### config.mk
export PLATFORM = ihp-sg13g2
export DESIGN_NAME = bcd_scan_ctrl_v
export DESIGN_NICKNAME = d
export VERILOG_FILES = /design/src/rtl/bcd_scan_pkg.sv /design/src/rtl/scan_timer_v.sv /design/src/rtl/bcd_scan_ctrl_v.sv
export SDC_FILE = /design/constraint.sdc
export NUM_CORES = 1
export LEC_CHECK = 0
export BUFFER_PORTS_ARGS = -buffer_cell sg13g2_buf_1
export CAP_MARGIN = 5
export CORE_MARGIN = 20
export CORE_UTILIZATION = 45
export DETAILED_ROUTE_END_ITERATION = 8
export PLACE_DENSITY = 0.7
export SLEW_MARGIN = 20
export SYNTH_ARGS = -nofsm -noshare
export SYNTH_HDL_FRONTEND = slang
export SYNTH_SLANG_ARGS = --single-unit
### constraint.sdc
create_clock -name i_clk -period 3.8 [get_ports i_clk]
set_clock_uncertainty 0.2 [all_clocks]
set_input_delay 0.95 -clock i_clk [delete_from_list [all_inputs] [get_ports i_clk]]
set_output_delay 0.95 -clock i_clk [all_outputs]
set_load 0.01 [all_outputs]
### src/rtl/bcd_scan_pkg.sv
// Shared types and constants for the SN74145 scan controller.
// Latency: n/a (package only).
// Backpressure: n/a (package only).
// Contents: FSM state encoding, decoder enable triples {cs, n_cs_0, n_cs_1}, BCD range check.
package bcd_scan_pkg;

  typedef enum logic [1:0] {
    ST_IDLE  = 2'd0,
    ST_BLANK = 2'd1,
    ST_SHOW  = 2'd2
  } state_e;

  // Decoder enable triples, ordered {cs, n_cs_0, n_cs_1}.
  localparam logic [2:0] DEC_ON  = 3'b100;
  localparam logic [2:0] DEC_OFF = 3'b011;

  // A nibble is a displayable decimal digit only in 0..9.
  function automatic logic bcd_valid(input logic [3:0] d);
    return (d <= 4'd9);
  endfunction

endpackage

### src/rtl/scan_timer_v.sv
// Reloadable down-counter that times the BLANK and SHOW phases.
// Latency: done_o is high in the last cycle of a start_i-loaded interval of load_i cycles.
// Backpressure: none; free-running once loaded, parks at zero.
// Ports:
//   clk_i      clock, rising edge
//   n_rst_i    synchronous active-low reset
//   start_i    reload the counter with load_i on this edge
//   load_i     interval length in cycles (>=1)
//   cnt_nxt_o  value the counter takes on the next edge
//   done_o     current cycle is the last cycle of the interval
module scan_timer_v #(
  parameter int W = 4
) (
  input  logic         clk_i,
  input  logic         n_rst_i,
  input  logic         start_i,
  input  logic [W-1:0] load_i,
  output logic [W-1:0] cnt_nxt_o,
  output logic         done_o
);

  logic [W-1:0] cnt_q, cnt_d;

  always_comb begin
    cnt_d = cnt_q;
    if (start_i) begin
      cnt_d = load_i;
    end else if (cnt_q != '0) begin
      cnt_d = cnt_q - W'(1);
    end
  end

  always_ff @(posedge clk_i) begin
    if (!n_rst_i) begin
      cnt_q <= '0;
    end else begin
      cnt_q <= cnt_d;
    end
  end

  // The counter holds load_i in the first cycle of the interval and 1 in the last.
  assign cnt_nxt_o = cnt_d;
  assign done_o    = (cnt_q == W'(1));

endmodule

### src/rtl/bcd_scan_ctrl_v.sv
// Multiplexed scan controller driving an SN74145 decoder with one-hot digit selects.
// Latency: all outputs registered; first lit cycle is 1+BLANK_CYC cycles after i_en rises.
// Backpressure: o_load_ready drops while a mid-frame load waits for the frame wrap.
// Ports:
//   i_clk, i_n_rst            clock, synchronous active-low reset
//   i_en                      1 = scanning, 0 = dark
//   i_load_valid/i_load_data  new display value (digit k at [4k+3:4k]); o_load_ready accepts
//   o_a..o_d                  BCD to decoder (a = weight 8)
//   o_cs, o_n_cs_0, o_n_cs_1  decoder enables
//   o_digit_sel, o_digit_idx  one-hot digit drive and addressed index
//   o_frame_done              pulse in the last cycle of each full scan
module bcd_scan_ctrl_v
  import bcd_scan_pkg::*;
#(
  parameter int N_DIGITS  = 4,
  parameter int DWELL_CYC = 1000,
  parameter int BLANK_CYC = 16
) (
  input  logic                        i_clk,
  input  logic                        i_n_rst,
  input  logic                        i_en,
  input  logic                        i_load_valid,
  input  logic [4*N_DIGITS-1:0]       i_load_data,
  output logic                        o_load_ready,
  output logic                        o_a,
  output logic                        o_b,
  output logic                        o_c,
  output logic                        o_d,
  output logic                        o_cs,
  output logic                        o_n_cs_0,
  output logic                        o_n_cs_1,
  output logic [N_DIGITS-1:0]         o_digit_sel,
  output logic [$clog2(N_DIGITS)-1:0] o_digit_idx,
  output logic                        o_frame_done
);

  localparam int IW   = $clog2(N_DIGITS);
  localparam int DW   = 4 * N_DIGITS;
  localparam int MAXC = (DWELL_CYC > BLANK_CYC) ? DWELL_CYC : BLANK_CYC;
  localparam int TW   = $clog2(MAXC + 1);

  localparam logic [IW-1:0]       LAST_IDX = IW'(N_DIGITS - 1);
  localparam logic [TW-1:0]       DWELL_LD = TW'(DWELL_CYC);
  localparam logic [TW-1:0]       BLANK_LD = TW'(BLANK_CYC);
  localparam logic [N_DIGITS-1:0] SEL_ONE  = N_DIGITS'(1);

  state_e        state_q, state_d;
  logic [IW-1:0] idx_q, idx_d;
  logic [DW-1:0] act_q, act_d;
  logic [DW-1:0] sh_q, sh_d;
  logic          pend_q, pend_d;

  logic [2:0]          dec_q, dec_d;
  logic [3:0]          abcd_q, abcd_d;
  logic [N_DIGITS-1:0] sel_q, sel_d;
  logic                fd_q, fd_d;
  logic                rdy_q, rdy_d;

  logic          wrap, to_idle, xfer;
  logic          t_start, t_done;
  logic [TW-1:0] t_load, t_cnt_nxt;
  logic [3:0]    digit;

  // ---------------- FSM and digit index ----------------
  always_comb begin
    state_d = state_q;
    idx_d   = idx_q;
    wrap    = 1'b0;
    to_idle = 1'b0;
    case (state_q)
      ST_IDLE: begin
        if (i_en) begin
          state_d = ST_BLANK;
          idx_d   = '0;
        end
      end
      ST_BLANK: begin
        if (!i_en) begin
          to_idle = 1'b1;
        end else if (t_done) begin
          state_d = ST_SHOW;
        end
      end
      ST_SHOW: begin
        if (!i_en) begin
          to_idle = 1'b1;
        end else if (t_done) begin
          state_d = ST_BLANK;
          if (idx_q == LAST_IDX) begin
            idx_d = '0;
            wrap  = 1'b1;
          end else begin
            idx_d = idx_q + IW'(1);
          end
        end
      end
      default: state_d = ST_IDLE;
    endcase
    if (to_idle) begin
      state_d = ST_IDLE;
      idx_d   = '0;
    end
  end

  // Every entry into BLANK or SHOW reloads the shared timer.
  assign t_start = (state_d != state_q) && (state_d != ST_IDLE);
  assign t_load  = (state_d == ST_SHOW) ? DWELL_LD : BLANK_LD;

  scan_timer_v #(.W(TW)) u_timer (
    .clk_i     (i_clk),
    .n_rst_i   (i_n_rst),
    .start_i   (t_start),
    .load_i    (t_load),
    .cnt_nxt_o (t_cnt_nxt),
    .done_o    (t_done)
  );

  // ---------------- Load handshake ----------------
  // While scanning, new data parks in the shadow register so the active
  // register only changes at a frame boundary (or when the display goes dark).
  assign xfer = i_load_valid && rdy_q;

  always_comb begin
    act_d  = act_q;
    sh_d   = sh_q;
    pend_d = pend_q;
    if (state_q == ST_IDLE) begin
      if (xfer) act_d = i_load_data;
    end else if (to_idle) begin
      if (xfer) begin
        act_d = i_load_data;
      end else if (pend_q) begin
        act_d = sh_q;
      end
      pend_d = 1'b0;
    end else begin
      if (wrap && pend_q) begin
        act_d  = sh_q;
        pend_d = 1'b0;
      end
      // xfer implies no load was pending, so this never clobbers the copy above.
      if (xfer) begin
        sh_d   = i_load_data;
        pend_d = 1'b1;
      end
    end
    rdy_d = !pend_d;
  end

  // ---------------- Output decode ----------------
  // Outputs are decoded from next-state values so the registered outputs
  // line up exactly with the registered state.
  assign digit = act_d[{idx_d, 2'b00} +: 4];

  always_comb begin
    dec_d  = DEC_OFF;
    abcd_d = '0;
    sel_d  = '0;
    fd_d   = 1'b0;
    case (state_d)
      ST_BLANK: abcd_d = digit;
      ST_SHOW: begin
        abcd_d = digit;
        sel_d  = SEL_ONE << idx_d;
        if (bcd_valid(digit)) dec_d = DEC_ON;
        fd_d   = (idx_d == LAST_IDX) && (t_cnt_nxt == TW'(1));
      end
      default: ;
    endcase
  end

  always_ff @(posedge i_clk) begin
    if (!i_n_rst) begin
      state_q <= ST_IDLE;
      idx_q   <= '0;
      act_q   <= '0;
      sh_q    <= '0;
      pend_q  <= 1'b0;
      dec_q   <= DEC_OFF;
      abcd_q  <= '0;
      sel_q   <= '0;
      fd_q    <= 1'b0;
      rdy_q   <= 1'b1;
    end else begin
      state_q <= state_d;
      idx_q   <= idx_d;
      act_q   <= act_d;
      sh_q    <= sh_d;
      pend_q  <= pend_d;
      dec_q   <= dec_d;
      abcd_q  <= abcd_d;
      sel_q   <= sel_d;
      fd_q    <= fd_d;
      rdy_q   <= rdy_d;
    end
  end

  assign {o_cs, o_n_cs_0, o_n_cs_1} = dec_q;
  assign {o_a, o_b, o_c, o_d}       = abcd_q;
  assign o_digit_sel                = sel_q;
  assign o_digit_idx                = idx_q;
  assign o_frame_done               = fd_q;
  assign o_load_ready               = rdy_q;

endmodule

======== Word-level counts from Yosys, hierarchy flattened ========
Cells that the tools add are included.
word-level totals
  bits in registers ....................... 60
  input port bits ......................... 20
  output and inout port bits .............. 15
  word-level logic and storage cells ...... 73
cells by class
  add/sub/neg operators ................... 2
  $lt $le $gt $ge ......................... 1
  eq/ne operators ......................... 9
  shift operators ......................... 2
  multiplexer cells ....................... 33
  bitwise logic cells ..................... 2
  reduce and logical (&&, ||, !) cells .... 13
operator list
  cell                                                number
  two-way mux 16 bit                                  6
  two-way mux 10 bit                                  3
  two-way mux 2 bit                                   11
  == test 10 x 1 -> 1 bit, second input constant      2
  variable part select 16 x 5 -> 4 bit                1
  two-way mux 1 bit                                   10
  nonzero test 10 bit                                 1
  subtractor 10 x 1 -> 10 bit, second input constant  1
  == test 2 bit, second input constant                4
  one-hot mux 2 bit (3 select lines)                  1
  == test 2 x 1 -> 1 bit, second input constant       2
  <= comparator 4 bit, second input constant          1
  logical AND 1 bit                                   4
  one-hot mux 2 bit (2 select lines)                  1
  AND reduction 2 bit                                 2
  OR reduction 2 bit                                  2
  left shift 1 x 2 -> 4 bit, first input constant     1
  two-way mux 3 bit                                   1
  AND reduction 3 bit                                 1
  adder 2 x 1 -> 2 bit, second input constant         1
  zero test 2 bit                                     1
  != test 2 bit                                       1
  inverter 1 bit                                      2
  nonzero test 2 bit                                  1
  zero test 1 bit                                     1

======== Logic depth before layout (Yosys ltp) ========
Gate-level depths: netlist (run 1).
  depth after elaboration ................. 12
  depth in mapped cells ................... 12
  depth with buffers taken out ............ 8

======== By module ========
A second synthesis (run 1) with hierarchy kept.
unflattened totals
  cells, all modules ...................... 415
  area total of the unflattened synthesis .. 6473.4 um2
by module, submodules not included
  module           instances  cells an instance  area each (um2)  sequential area each (um2)
  bcd_scan_ctrl_v  1          332                5268.8           2400.5
  scan_timer_v     1          83                 1204.6           489.9

======== Worst setup path before layout (run 1) ========
No wires, ideal clock.
  path kind ............................... input to register
  start ................................... input port i_en
  end ..................................... register dec_q[2]
  library setup time ...................... 0.118 ns
  arrival time ............................ 2.165 ns
  required time ........................... 3.482 ns
  setup slack ............................. 1.318 ns
  stages .................................. 9
  buffers on the path ..................... 2
  path through ............................ buf_1 buf_1 xnor2_1 a221oi_1 nor2_2 and3_1 or4_1 o21ai_1 and2_1
between the ends
  word-level cells in the longest chain between the ends .. 9
  elaborated cells on any way between the ends .. 22
  those cells by class .................... order compare (1); eq/ne (1); shift (1); mux (17); reduce/logical (2)
ends and longest elaborated chain
  what                                  line                    source
  start: declaration                    bcd_scan_ctrl_v.sv:21   input logic i_en,
  two-way mux 1 bit                     bcd_scan_ctrl_v.sv:85   if (!i_en) begin
  two-way mux 1 bit                     bcd_scan_ctrl_v.sv:70   case (state_q)
  logical AND 1 bit                     bcd_scan_ctrl_v.sv:137  if (wrap && pend_q) begin
  two-way mux 16 bit                    bcd_scan_ctrl_v.sv:137
  two-way mux 16 bit                    bcd_scan_ctrl_v.sv:129  end else if (to_idle) begin
  two-way mux 16 bit                    bcd_scan_ctrl_v.sv:127  if (state_q == ST_IDLE) begin
  variable part select 16 x 5 -> 4 bit  bcd_scan_ctrl_v.sv:153  assign digit = act_d[{idx_d, 2'b00} +: 4];
  <= comparator 4 bit                   bcd_scan_pkg.sv:19      return (d <= 4'd9);
  two-way mux 3 bit                     bcd_scan_ctrl_v.sv:165  if (bcd_valid(digit)) dec_d = DEC_ON;
  end signal: assignment                bcd_scan_ctrl_v.sv:179  dec_q <= DEC_OFF;
  end signal: assignment                bcd_scan_ctrl_v.sv:190  dec_q <= dec_d;
  end: declaration                      bcd_scan_ctrl_v.sv:53   logic [2:0] dec_q, dec_d;
Parallel ways exist; a longest one is shown, timed or not.
A chain may end at the register's enable or synchronous reset.

======== Final worst setup path (run 1) ========
Ends and elaborated chain as after synthesis.

==> qor.tcl, run 1 <==
set qor(wl_metal2_mm) 6.875
set qor(num_tap_cells) 0
set qor(setup_repair_after_global_routing_missed_its_margin) {no}
set qor(grt_pass1_vias) 3463
set qor(antenna_found_initial) 0
set qor(cts_htree_levels) 4
set qor(floorplan.core_area_um2) 14230
set qor(detailroute.via_count) 3614
set qor(grt_max_degree) 17
set qor(crit_chain) {buf_1, buf_1, nand3_1, nor2_1, nand2_1, buf_1, a221oi_1, nor3_1, or4_1, o21ai_1, and2_1}
set qor(postSynthRegisterBits) 59
set qor(post_cts_hold_buffer_count) 0
set qor(grt_usage) 0.07525
set qor(clock_transition_time_at_the_flip_flop_clock_pins_of_the_worst_setup_and_hold_paths_ns) 0.03
set qor(finalCriticalPeriod_ns) 2.697
set qor(clockRootBuffer) {buf_4}
set qor(number_of_buffer_cells_added_on_primary_ports) 34
set qor(avgSynthCellArea_um2) 14.59
set qor(ratio_of_cells_with_drive_above_1_in_the_final_layout) 0.03351
set qor(detail_route.first_pass.iterations) 4
set qor(cts_inserted_buffers) 17
set qor(fin_tns_setup_ns) 0
set qor(yosysWarnings) 1
set qor(power_per_cell_area_nw_per_um2) 231.8
set qor(detail-route-antenna-nets) 0
set qor(static_leakage_power_nw) 435.6
set qor(crit_path_frequent_cell) {buf_1}
set qor(dr_wl_metal3_mm) 6.133
set qor(layout_commonest_cell) {buf_1}
set qor(run_status) {complete, but fails checks}
set qor(io-pin-count) 35
set qor(final_min_period_over_clock_period) 0.7096
set qor(fin_total_pwr_w) 0.001788
set qor(violations) {max-fanout violations}
set qor(largest_stage_delay_on_the_critical_path_ns) 0.26
set qor(cts.sinks) 59
set qor(drc) 0
set qor(cts_resized) 0
set qor(setup.worst_path.start_class) {input pin}
set qor(reg2reg_setup_slack_ns) 1.35
set qor(y_dimension_of_the_die_um) 162.0
set qor(setup.worst_path.end_class) {flip-flop}
set qor(maxSlewHeadroom) 0.8563
set qor(die_width_um) 162.0
set qor(timing_max_transition_violations_final) 0
set qor(detailed_place_hpwl_mm) 11.04
set qor(cp_max_fo) 6
set qor(grt_first_pass_wirelength_mm) 22.49
set qor(timing.max_cap.violations) 0
set qor(fin_worst_hold_slack_ns) 0.1340
set qor(layout.cells.most_common_list) {75 x buf_1, 59 x dfrbpq_1, 59 x tiehi}
set qor(count_of_standard_cell_rows) 31
set qor(grt_overflow) 0
set qor(largest_delay_share_family_worst_path) {simple AND/OR/NAND/NOR gates}
set qor(ys_types) 31
set qor(top_layer) {Metal5}
set qor(fanout_violations) 1
set qor(hold_path.class) {flip-flop to flip-flop}
set qor(clockBufferDepth) 2
set qor(finalWeightedCongestion) 0.5181
set qor(vias_per_cell) 6.374
set qor(routed-wl-metal4_um) 950
set qor(clock_tree_from_tritoncts) {built}
set qor(signal_arrival_time_at_the_worst_endpoint_ns) 2.70
set qor(worstSkewPairLatency_ns) 0.33
set qor(post_synth_inst_count) 459
set qor(timing.critical_path.buf_inv) 3
set qor(slowest_stage) {nand2_1}
set qor(synth_sequential_area_ratio) 0.4315
set qor(finalWirelength_mm) 13.98
set qor(finish.net_count) 584
set qor(start_util) 0.4707
set qor(max_freq_ghz) 0.3708
set qor(critPathRequiredTime_ns) 3.81
set qor(syn-cell-area_um2) 6699
set qor(fp.dieArea_um2) 26250
set qor(number_of_failing_hold_endpoints_at_the_final_stage) 0
set qor(area_growth_syn_to_layout_pct) 15.14
set qor(setup_violations) 0
set qor(worst_slew_pin_slew_ns) 0.3603
set qor(post-cts-setup-buffers) 0
set qor(class_of_the_most_critical_setup_path) {input pin to flip-flop}
set qor(first_iter_violations) 234
set qor(max-vdd-ir-drop_v) 0.004717
set qor(antennaDiodeCount) 0
set qor(detail_route.wl_per_cell_um) 24.66
[Yosys cell counts]
cell	n	area [µm²]
dfrbpq_1	59	2890
o21ai_1	54	489.9
a21oi_1	38	344.7
buf_1	37	268.5
nor2_1	35	254.0
nand2_1	31	225.0
inv_1	24	130.6
a221oi_1	20	290.3
nor2b_1	18	163.3
a22oi_1	16	173.6
and2_1	16	145.2
mux2_1	12	217.7
nand3_1	11	99.79
nor3_1	11	99.79
nand2b_1	9	81.65
and3_1	8	101.6
buf_2	8	72.58
or4_1	8	116.1
or2_1	7	63.50
a21o_1	6	76.20
nand3b_1	6	76.20
nor4_1	6	65.32
nand4_1	5	54.43
and4_1	4	58.06
xnor2_1	3	43.55
buf_4	2	29.03
nor2_2	1	10.89
nor4_2	1	21.77
or3_1	1	12.70
tiehi	1	7.258
xor2_1	1	14.52
[sequential cells by signal (all words and copies together), names as in the netlist]
register / cells
o_digit_sel: 4
dec_q: 2
state_q: 2
o_load_ready: 1
o_digit_idx: 2
pend_q: 1
o_frame_done: 1
act_q: 16
abcd_q: 4
u_timer.cnt_q: 10
sh_q: 16
[kinds of logic (layout without fill, tap and decap cells)]
kind of cell              after synthesis  count (layout)  share of synthesized area
other                                   1              59                   0.001084
xor gates and xnor gates                4               4                   0.008668
DFF                                    59              59                     0.4315
buffers and inverters                  71             121                    0.07476
muxes                                  12              12                    0.03251
and+or+nand+nor                       178             178                     0.2462
AOI/OAI and AO/OA                     134             134                     0.2052
[worst paths after layout]
path | cells past startpoint | from | end
setup / recovery | 11 | i_en | dec_q[2]
hold / removal | 2 | sh_q[8] | sh_q[8]
setup reg to reg | 10 | state_q[1] | dec_q[2]
hold reg to reg | 2 | sh_q[8] | sh_q[8]
[per-layer routing]
| layer | track usage | vias to the layer above |
|---|---|---|
| Metal2 | 0.1937 | 1640 |
| Metal3 | 0.1152 | 150 |
| Metal5 | 0 | - |
| Metal4 | 0.001566 | 4 |
| Metal1 | - | 1820 |
[power by group]
group,internal (W),switching (W)
clock,0.000320,0.000180
sequential,0.000920,0.0000387
combinational,0.000132,0.000197
[worst reg2reg max path, stage delays in order (launching register included)]
cell	delay [ns]
dfrbpq_1	0.24
buf_1	0.18
nand3b_1	0.25
nor2_1	0.26
nand2_1	0.26
buf_1	0.19
a221oi_1	0.21
nor3_1	0.07
or4_1	0.23
o21ai_1	0.13
and2_1	0.11
[through the flow]
stage / cells / instance area (µm²) / utilization / setup WS [ns]
after floorplan: 517 / 7120 / - / 1.318
after global placement: 545 / 7294 / 0.5126 / 0.9154
after detailed placement: 545 / 7294 / 0.5126 / 0.8306
after CTS: 567 / 7713 / 0.5420 / 1.175
after global routing: 567 / 7713 / 0.5420 / 0.9668
final: 567 / 7713 / 0.5420 / 1.103
[area by class of cell]
class                      count  area, µm²
inverter                      24      130.6
fill                         833       6517
clock buffer                  17      391.9
clock inverter                 5      27.22
timing repair buffer          75      544.3
multi-input combinational    328       3300
tie                           59      428.2
sequential                    59       2890
No activity file was read; power rests on OpenSTA's default activity.
==> run 2, diff against run 1 <==
--- a/config.mk
+++ b/config.mk
@@ -5,12 +5,13 @@
 export SDC_FILE = /design/constraint.sdc
 export NUM_CORES = 1
 export LEC_CHECK = 0
+export ABC_AREA = 1
 export BUFFER_PORTS_ARGS = -buffer_cell sg13g2_buf_1
 export CAP_MARGIN = 5
 export CORE_MARGIN = 20
 export CORE_UTILIZATION = 45
 export DETAILED_ROUTE_END_ITERATION = 8
-export PLACE_DENSITY = 0.7
+export PLACE_DENSITY = 0.73
 export SLEW_MARGIN = 20
 export SYNTH_ARGS = -nofsm -noshare
 export SYNTH_HDL_FRONTEND = slang
==> constraint.sdc (replaced) <==
create_clock -name i_clk -period 2.3 [get_ports i_clk]
set_clock_uncertainty 0.2 [all_clocks]
set_input_delay 0.575 -clock i_clk [delete_from_list [all_inputs] [get_ports i_clk]]
set_output_delay 0.575 -clock i_clk [all_outputs]
set_load 0.01 [all_outputs]
==> run 2 against run 1 <==
Against the previous run: the run still ends with max-fanout violations unresolved; count of clock-buffer cells in the layout unchanged; non-clock buffer count increased by 1; critical path depth is 6 higher; highest routed layer is now Metal4; cell area hardly changed; die area down 0.68%; via count is 4.3% lower; flip-flop and latch count did not move; critical endpoint is now dec_q[1]; utilization is 0.25 points higher.
==> qor.tcl, run 2 <==
set qor(synthDominantCellAreaShare) 0.4354 ;# +0.003860
set qor(cell_taking_the_most_area_after_synthesis) {dfrbpq_1}
set qor(timing.max_cap.violations) 0 ;# unchanged
set qor(layout.cells.non_filler) 616 ;# +8.6%
set qor(clockRootBuffer) {buf_4}
set qor(detail-route-antenna-nets) 0 ;# unchanged
set qor(io-pin-count) 35 ;# unchanged
set qor(detailed_place_hpwl_mm) 10.46 ;# -5.3%
set qor(placed_cells_incl_taps) 594 ;# +9.0%
set qor(syn-cell-area_um2) 6639 ;# -0.89%
set qor(clock_power_share) 0.254 ;# -0.026
set qor(detail_route.first_pass.iterations) 4 ;# unchanged
set qor(clock_tree_from_tritoncts) {built}
set qor(fin_tns_setup_ns) 0 ;# unchanged
set qor(final_min_period_over_clock_period) 0.8496
set qor(cp_max_fo) 8 ;# +2
set qor(ratio_of_cells_with_drive_above_1_in_the_final_layout) 0.09091 ;# +0.05740
set qor(setup_repair_after_global_routing_missed_its_margin) {no}
set qor(drc) 0 ;# unchanged
set qor(post_synth_inst_count) 490 ;# +6.8%
set qor(number_of_buffer_cells_added_on_primary_ports) 34 ;# unchanged
set qor(layout.filler_cells) 831 ;# -0.24%
set qor(maxSlewHeadroom) 0.8841 ;# +0.02774
set qor(switching_fraction_of_total_power) 0.2703 ;# +0.03787
set qor(grt_max_degree) 17 ;# unchanged
set qor(comb_power_share) 0.239 ;# +0.055
set qor(largestRegisters) {act_q x16, sh_q x16, u_timer.cnt_q x10}
set qor(finish.net_count) 633 ;# +8.4%
set qor(hold_path.class) {flip-flop to flip-flop}
set qor(worst_slew_pin_slew_ns) 0.2907 ;# -0.06955 ns
set qor(cts_resized) 0 ;# unchanged
set qor(start_util) 0.4684 ;# -0.002356
set qor(avgSynthCellArea_um2) 13.55 ;# -7.2%
set qor(y_dimension_of_the_die_um) 161.5 ;# -0.34%
set qor(synth_most_common_cell) {nand2_1}
set qor(static_leakage_power_nw) 434.9 ;# -0.15%
set qor(num_tap_cells) 0 ;# unchanged
set qor(setup.worst_path.end_class) {flip-flop}
set qor(layout.cells.most_common_list) {79 x nand2_1, 73 x buf_1, 71 x a21oi_1}
set qor(floorplan.core_area_um2) 14170 ;# -0.39%
set qor(cts.sinks) 59 ;# unchanged
set qor(synth_sequential_area_ratio) 0.4354 ;# +0.003860
set qor(antenna_found_initial) 0 ;# unchanged
set qor(timing_max_transition_violations_final) 0 ;# unchanged
set qor(layout_commonest_cell) {nand2_1}
set qor(finalCriticalPeriod_ns) 1.954
set qor(postSynthRegisterBits) 59 ;# unchanged
set qor(class_of_the_most_critical_setup_path) {input pin to flip-flop}
set qor(post_cts_hold_buffer_count) 0 ;# unchanged
set qor(area_growth_syn_to_layout_pct) 16.26
set qor(setup_violations) 0 ;# unchanged
set qor(clockBufferDepth) 2 ;# unchanged
set qor(fp.dieArea_um2) 26070 ;# -0.68%
set qor(share_of_power_burned_in_registers) 0.507 ;# -0.029
set qor(yosysWarnings) 1 ;# unchanged
set qor(count_of_standard_cell_rows) 31 ;# unchanged
set qor(synthTopCellsByArea) {dfrbpq_1 44%, a21oi_1 9.7%, nand2_1 8.6%}
set qor(cts_htree_levels) 4 ;# unchanged
set qor(internal_power_w) 0.002406 ;# +75%
set qor(detail_route.wl_per_cell_um) 21.44 ;# -13%
set qor(detailroute.via_count) 3458 ;# -4.3%
set qor(finalWirelength_mm) 13.21 ;# -5.6%
set qor(ys_types) 29 ;# -6.5%
set qor(finalWeightedCongestion) 0.4864 ;# -6.1%
set qor(switching_pwr_w) 0.0008914 ;# +110%
set qor(grt_first_pass_wirelength_mm) 21.00 ;# -6.6%
set qor(grt_pass1_vias) 3392 ;# -2.1%
set qor(signal_arrival_time_at_the_worst_endpoint_ns) 1.97 ;# -0.73 ns
set qor(vias_per_cell) 5.614 ;# -12%
set qor(setup.worst_path.start_class) {input pin}
set qor(violations) {max-fanout violations}
set qor(max_freq_ghz) 0.5118
set qor(clock_transition_time_at_the_flip_flop_clock_pins_of_the_worst_setup_and_hold_paths_ns) 0.03 ;# about the same
set qor(fanout_violations) 1 ;# unchanged
set qor(power_per_cell_area_nw_per_um2) 427.2 ;# +84%
set qor(grt_usage) 0.07036 ;# -0.004889
set qor(die_width_um) 161.5 ;# -0.34%
set qor(worstSkewPairLatency_ns) 0.34 ;# about the same
set qor(cts_inserted_buffers) 17 ;# unchanged
set qor(first_iter_violations) 182 ;# -22%
set qor(post-cts-setup-buffers) 0 ;# unchanged
set qor(max-vdd-ir-drop_v) 0.005527 ;# +17%
set qor(run_status) {complete, but fails checks}
set qor(antennaDiodeCount) 0 ;# unchanged
set qor(synth.top_cells.by_count) {79 x nand2_1, 71 x a21oi_1, 63 x o21ai_1, 59 x dfrbpq_1, 45 x inv_1}
set qor(critPathRequiredTime_ns) 2.32 ;# -1.49 ns
set qor(synthFlopType) {dfrbpq_1}
set qor(number_of_failing_hold_endpoints_at_the_final_stage) 0 ;# unchanged
set qor(grt_overflow) 0 ;# unchanged
## run 2: cell count changes in the layout (fill, tap and decap cells not counted), moves of 9 or more
cell | before | now
a21oi_1 | 38 | 71
a221oi_1 | 20 | 0
a22oi_1 | 16 | 3
inv_1 | 29 | 50
mux2_1 | 12 | 0
nand2_1 | 31 | 79
nand2_2 | 0 | 12
nand3_1 | 11 | 28
nor2_2 | 1 | 10
nor2b_1 | 18 | 0
nor3_1 | 11 | 0
o21ai_1 | 54 | 63
## run 2: through the flow
stage / hold WS (ns) / utilization / power, W / worst slack [ns] / instance area, µm²
2_1_floorplan: 0.07810 / - / 0.002270 / 0.4002 / 7060
3_3_place_gp: 0.09732 / 0.5150 / 0.002437 / 0.1178 / 7299
3_5_place_dp: 0.1006 / 0.5150 / 0.002461 / 0.01563 / 7299
4_1_cts: 0.1104 / 0.5445 / 0.003306 / 0.3599 / 7718
5_1_grt: 0.1312 / 0.5445 / 0.003457 / 0.2230 / 7718
6_report: 0.1062 / 0.5445 / 0.003298 / 0.3460 / 7718
## run 2: layout make-up
cell class                      instances  area [µm²]  share of cell area
Timing Repair Buffer                   76       571.5             0.07405
Clock inverter                          5       27.22            0.003526
Sequential cell                        59        2890              0.3745
Tie cell                               59       428.2             0.05548
Inverter                               53       313.9             0.04067
Clock buffer                           17       391.9             0.05078
Multi-Input combinational cell        347        3095              0.4010
## run 2: cells by family after synthesis
family / Yosys count / share of synthesized area
AND/OR/NAND/NOR: 203 / 0.2637
AO/OA/AOI/OAI: 142 / 0.1981
buffers and inverters: 83 / 0.09730
flip-flops: 59 / 0.4354
XOR/XNOR: 2 / 0.004373
other: 1 / 0.001093
## run 2: layer usage
metal   global-route usage  up-vias  wire length (µm)  share of wire
Metal5                   0        -                 0              0
Metal4           0.0001747        0               557          0.042
Metal3              0.1050      112              5415           0.41
Metal2              0.1860     1492              7232           0.55
Metal1                   -     1854                 -              -
## run 2: path summary, 6_finish.rpt
check,startpoint,end,slack [ns],cells past startpoint
hold / removal,sh_q[7],sh_q[7],0.11,2
setup reg to reg,state_q[0],dec_q[1],0.41,15
hold reg to reg,sh_q[7],sh_q[7],0.11,2
setup / recovery,i_en,dec_q[1],0.35,17
## run 2: power by group through the flow
stage | logic, W | clock network, W | registers, W
finish | 0.000788 | 0.000838 | 0.00167
detailed placement | 0.000776 | 0 | 0.00168
floorplan | 0.000607 | 0 | 0.00166
CTS | 0.000781 | 0.000854 | 0.00167
global route | 0.000873 | 0.000903 | 0.00168
global placement | 0.000757 | 0 | 0.00168
## run 2: critical path, cell delays in order
cell,delay (ns)
buf_1,0.11
nand2_1,0.08
nor2_1,0.06
nand2_1,0.06
nor2_2,0.09
nand3_1,0.11
buf_2,0.16
buf_1,0.16
a21oi_2,0.09
o21ai_1,0.06
o21ai_1,0.07
nand2_2,0.07
nor2_1,0.08
nor2_2,0.05
nand2_2,0.05
nand2_2,0.06
nand2_2,0.03
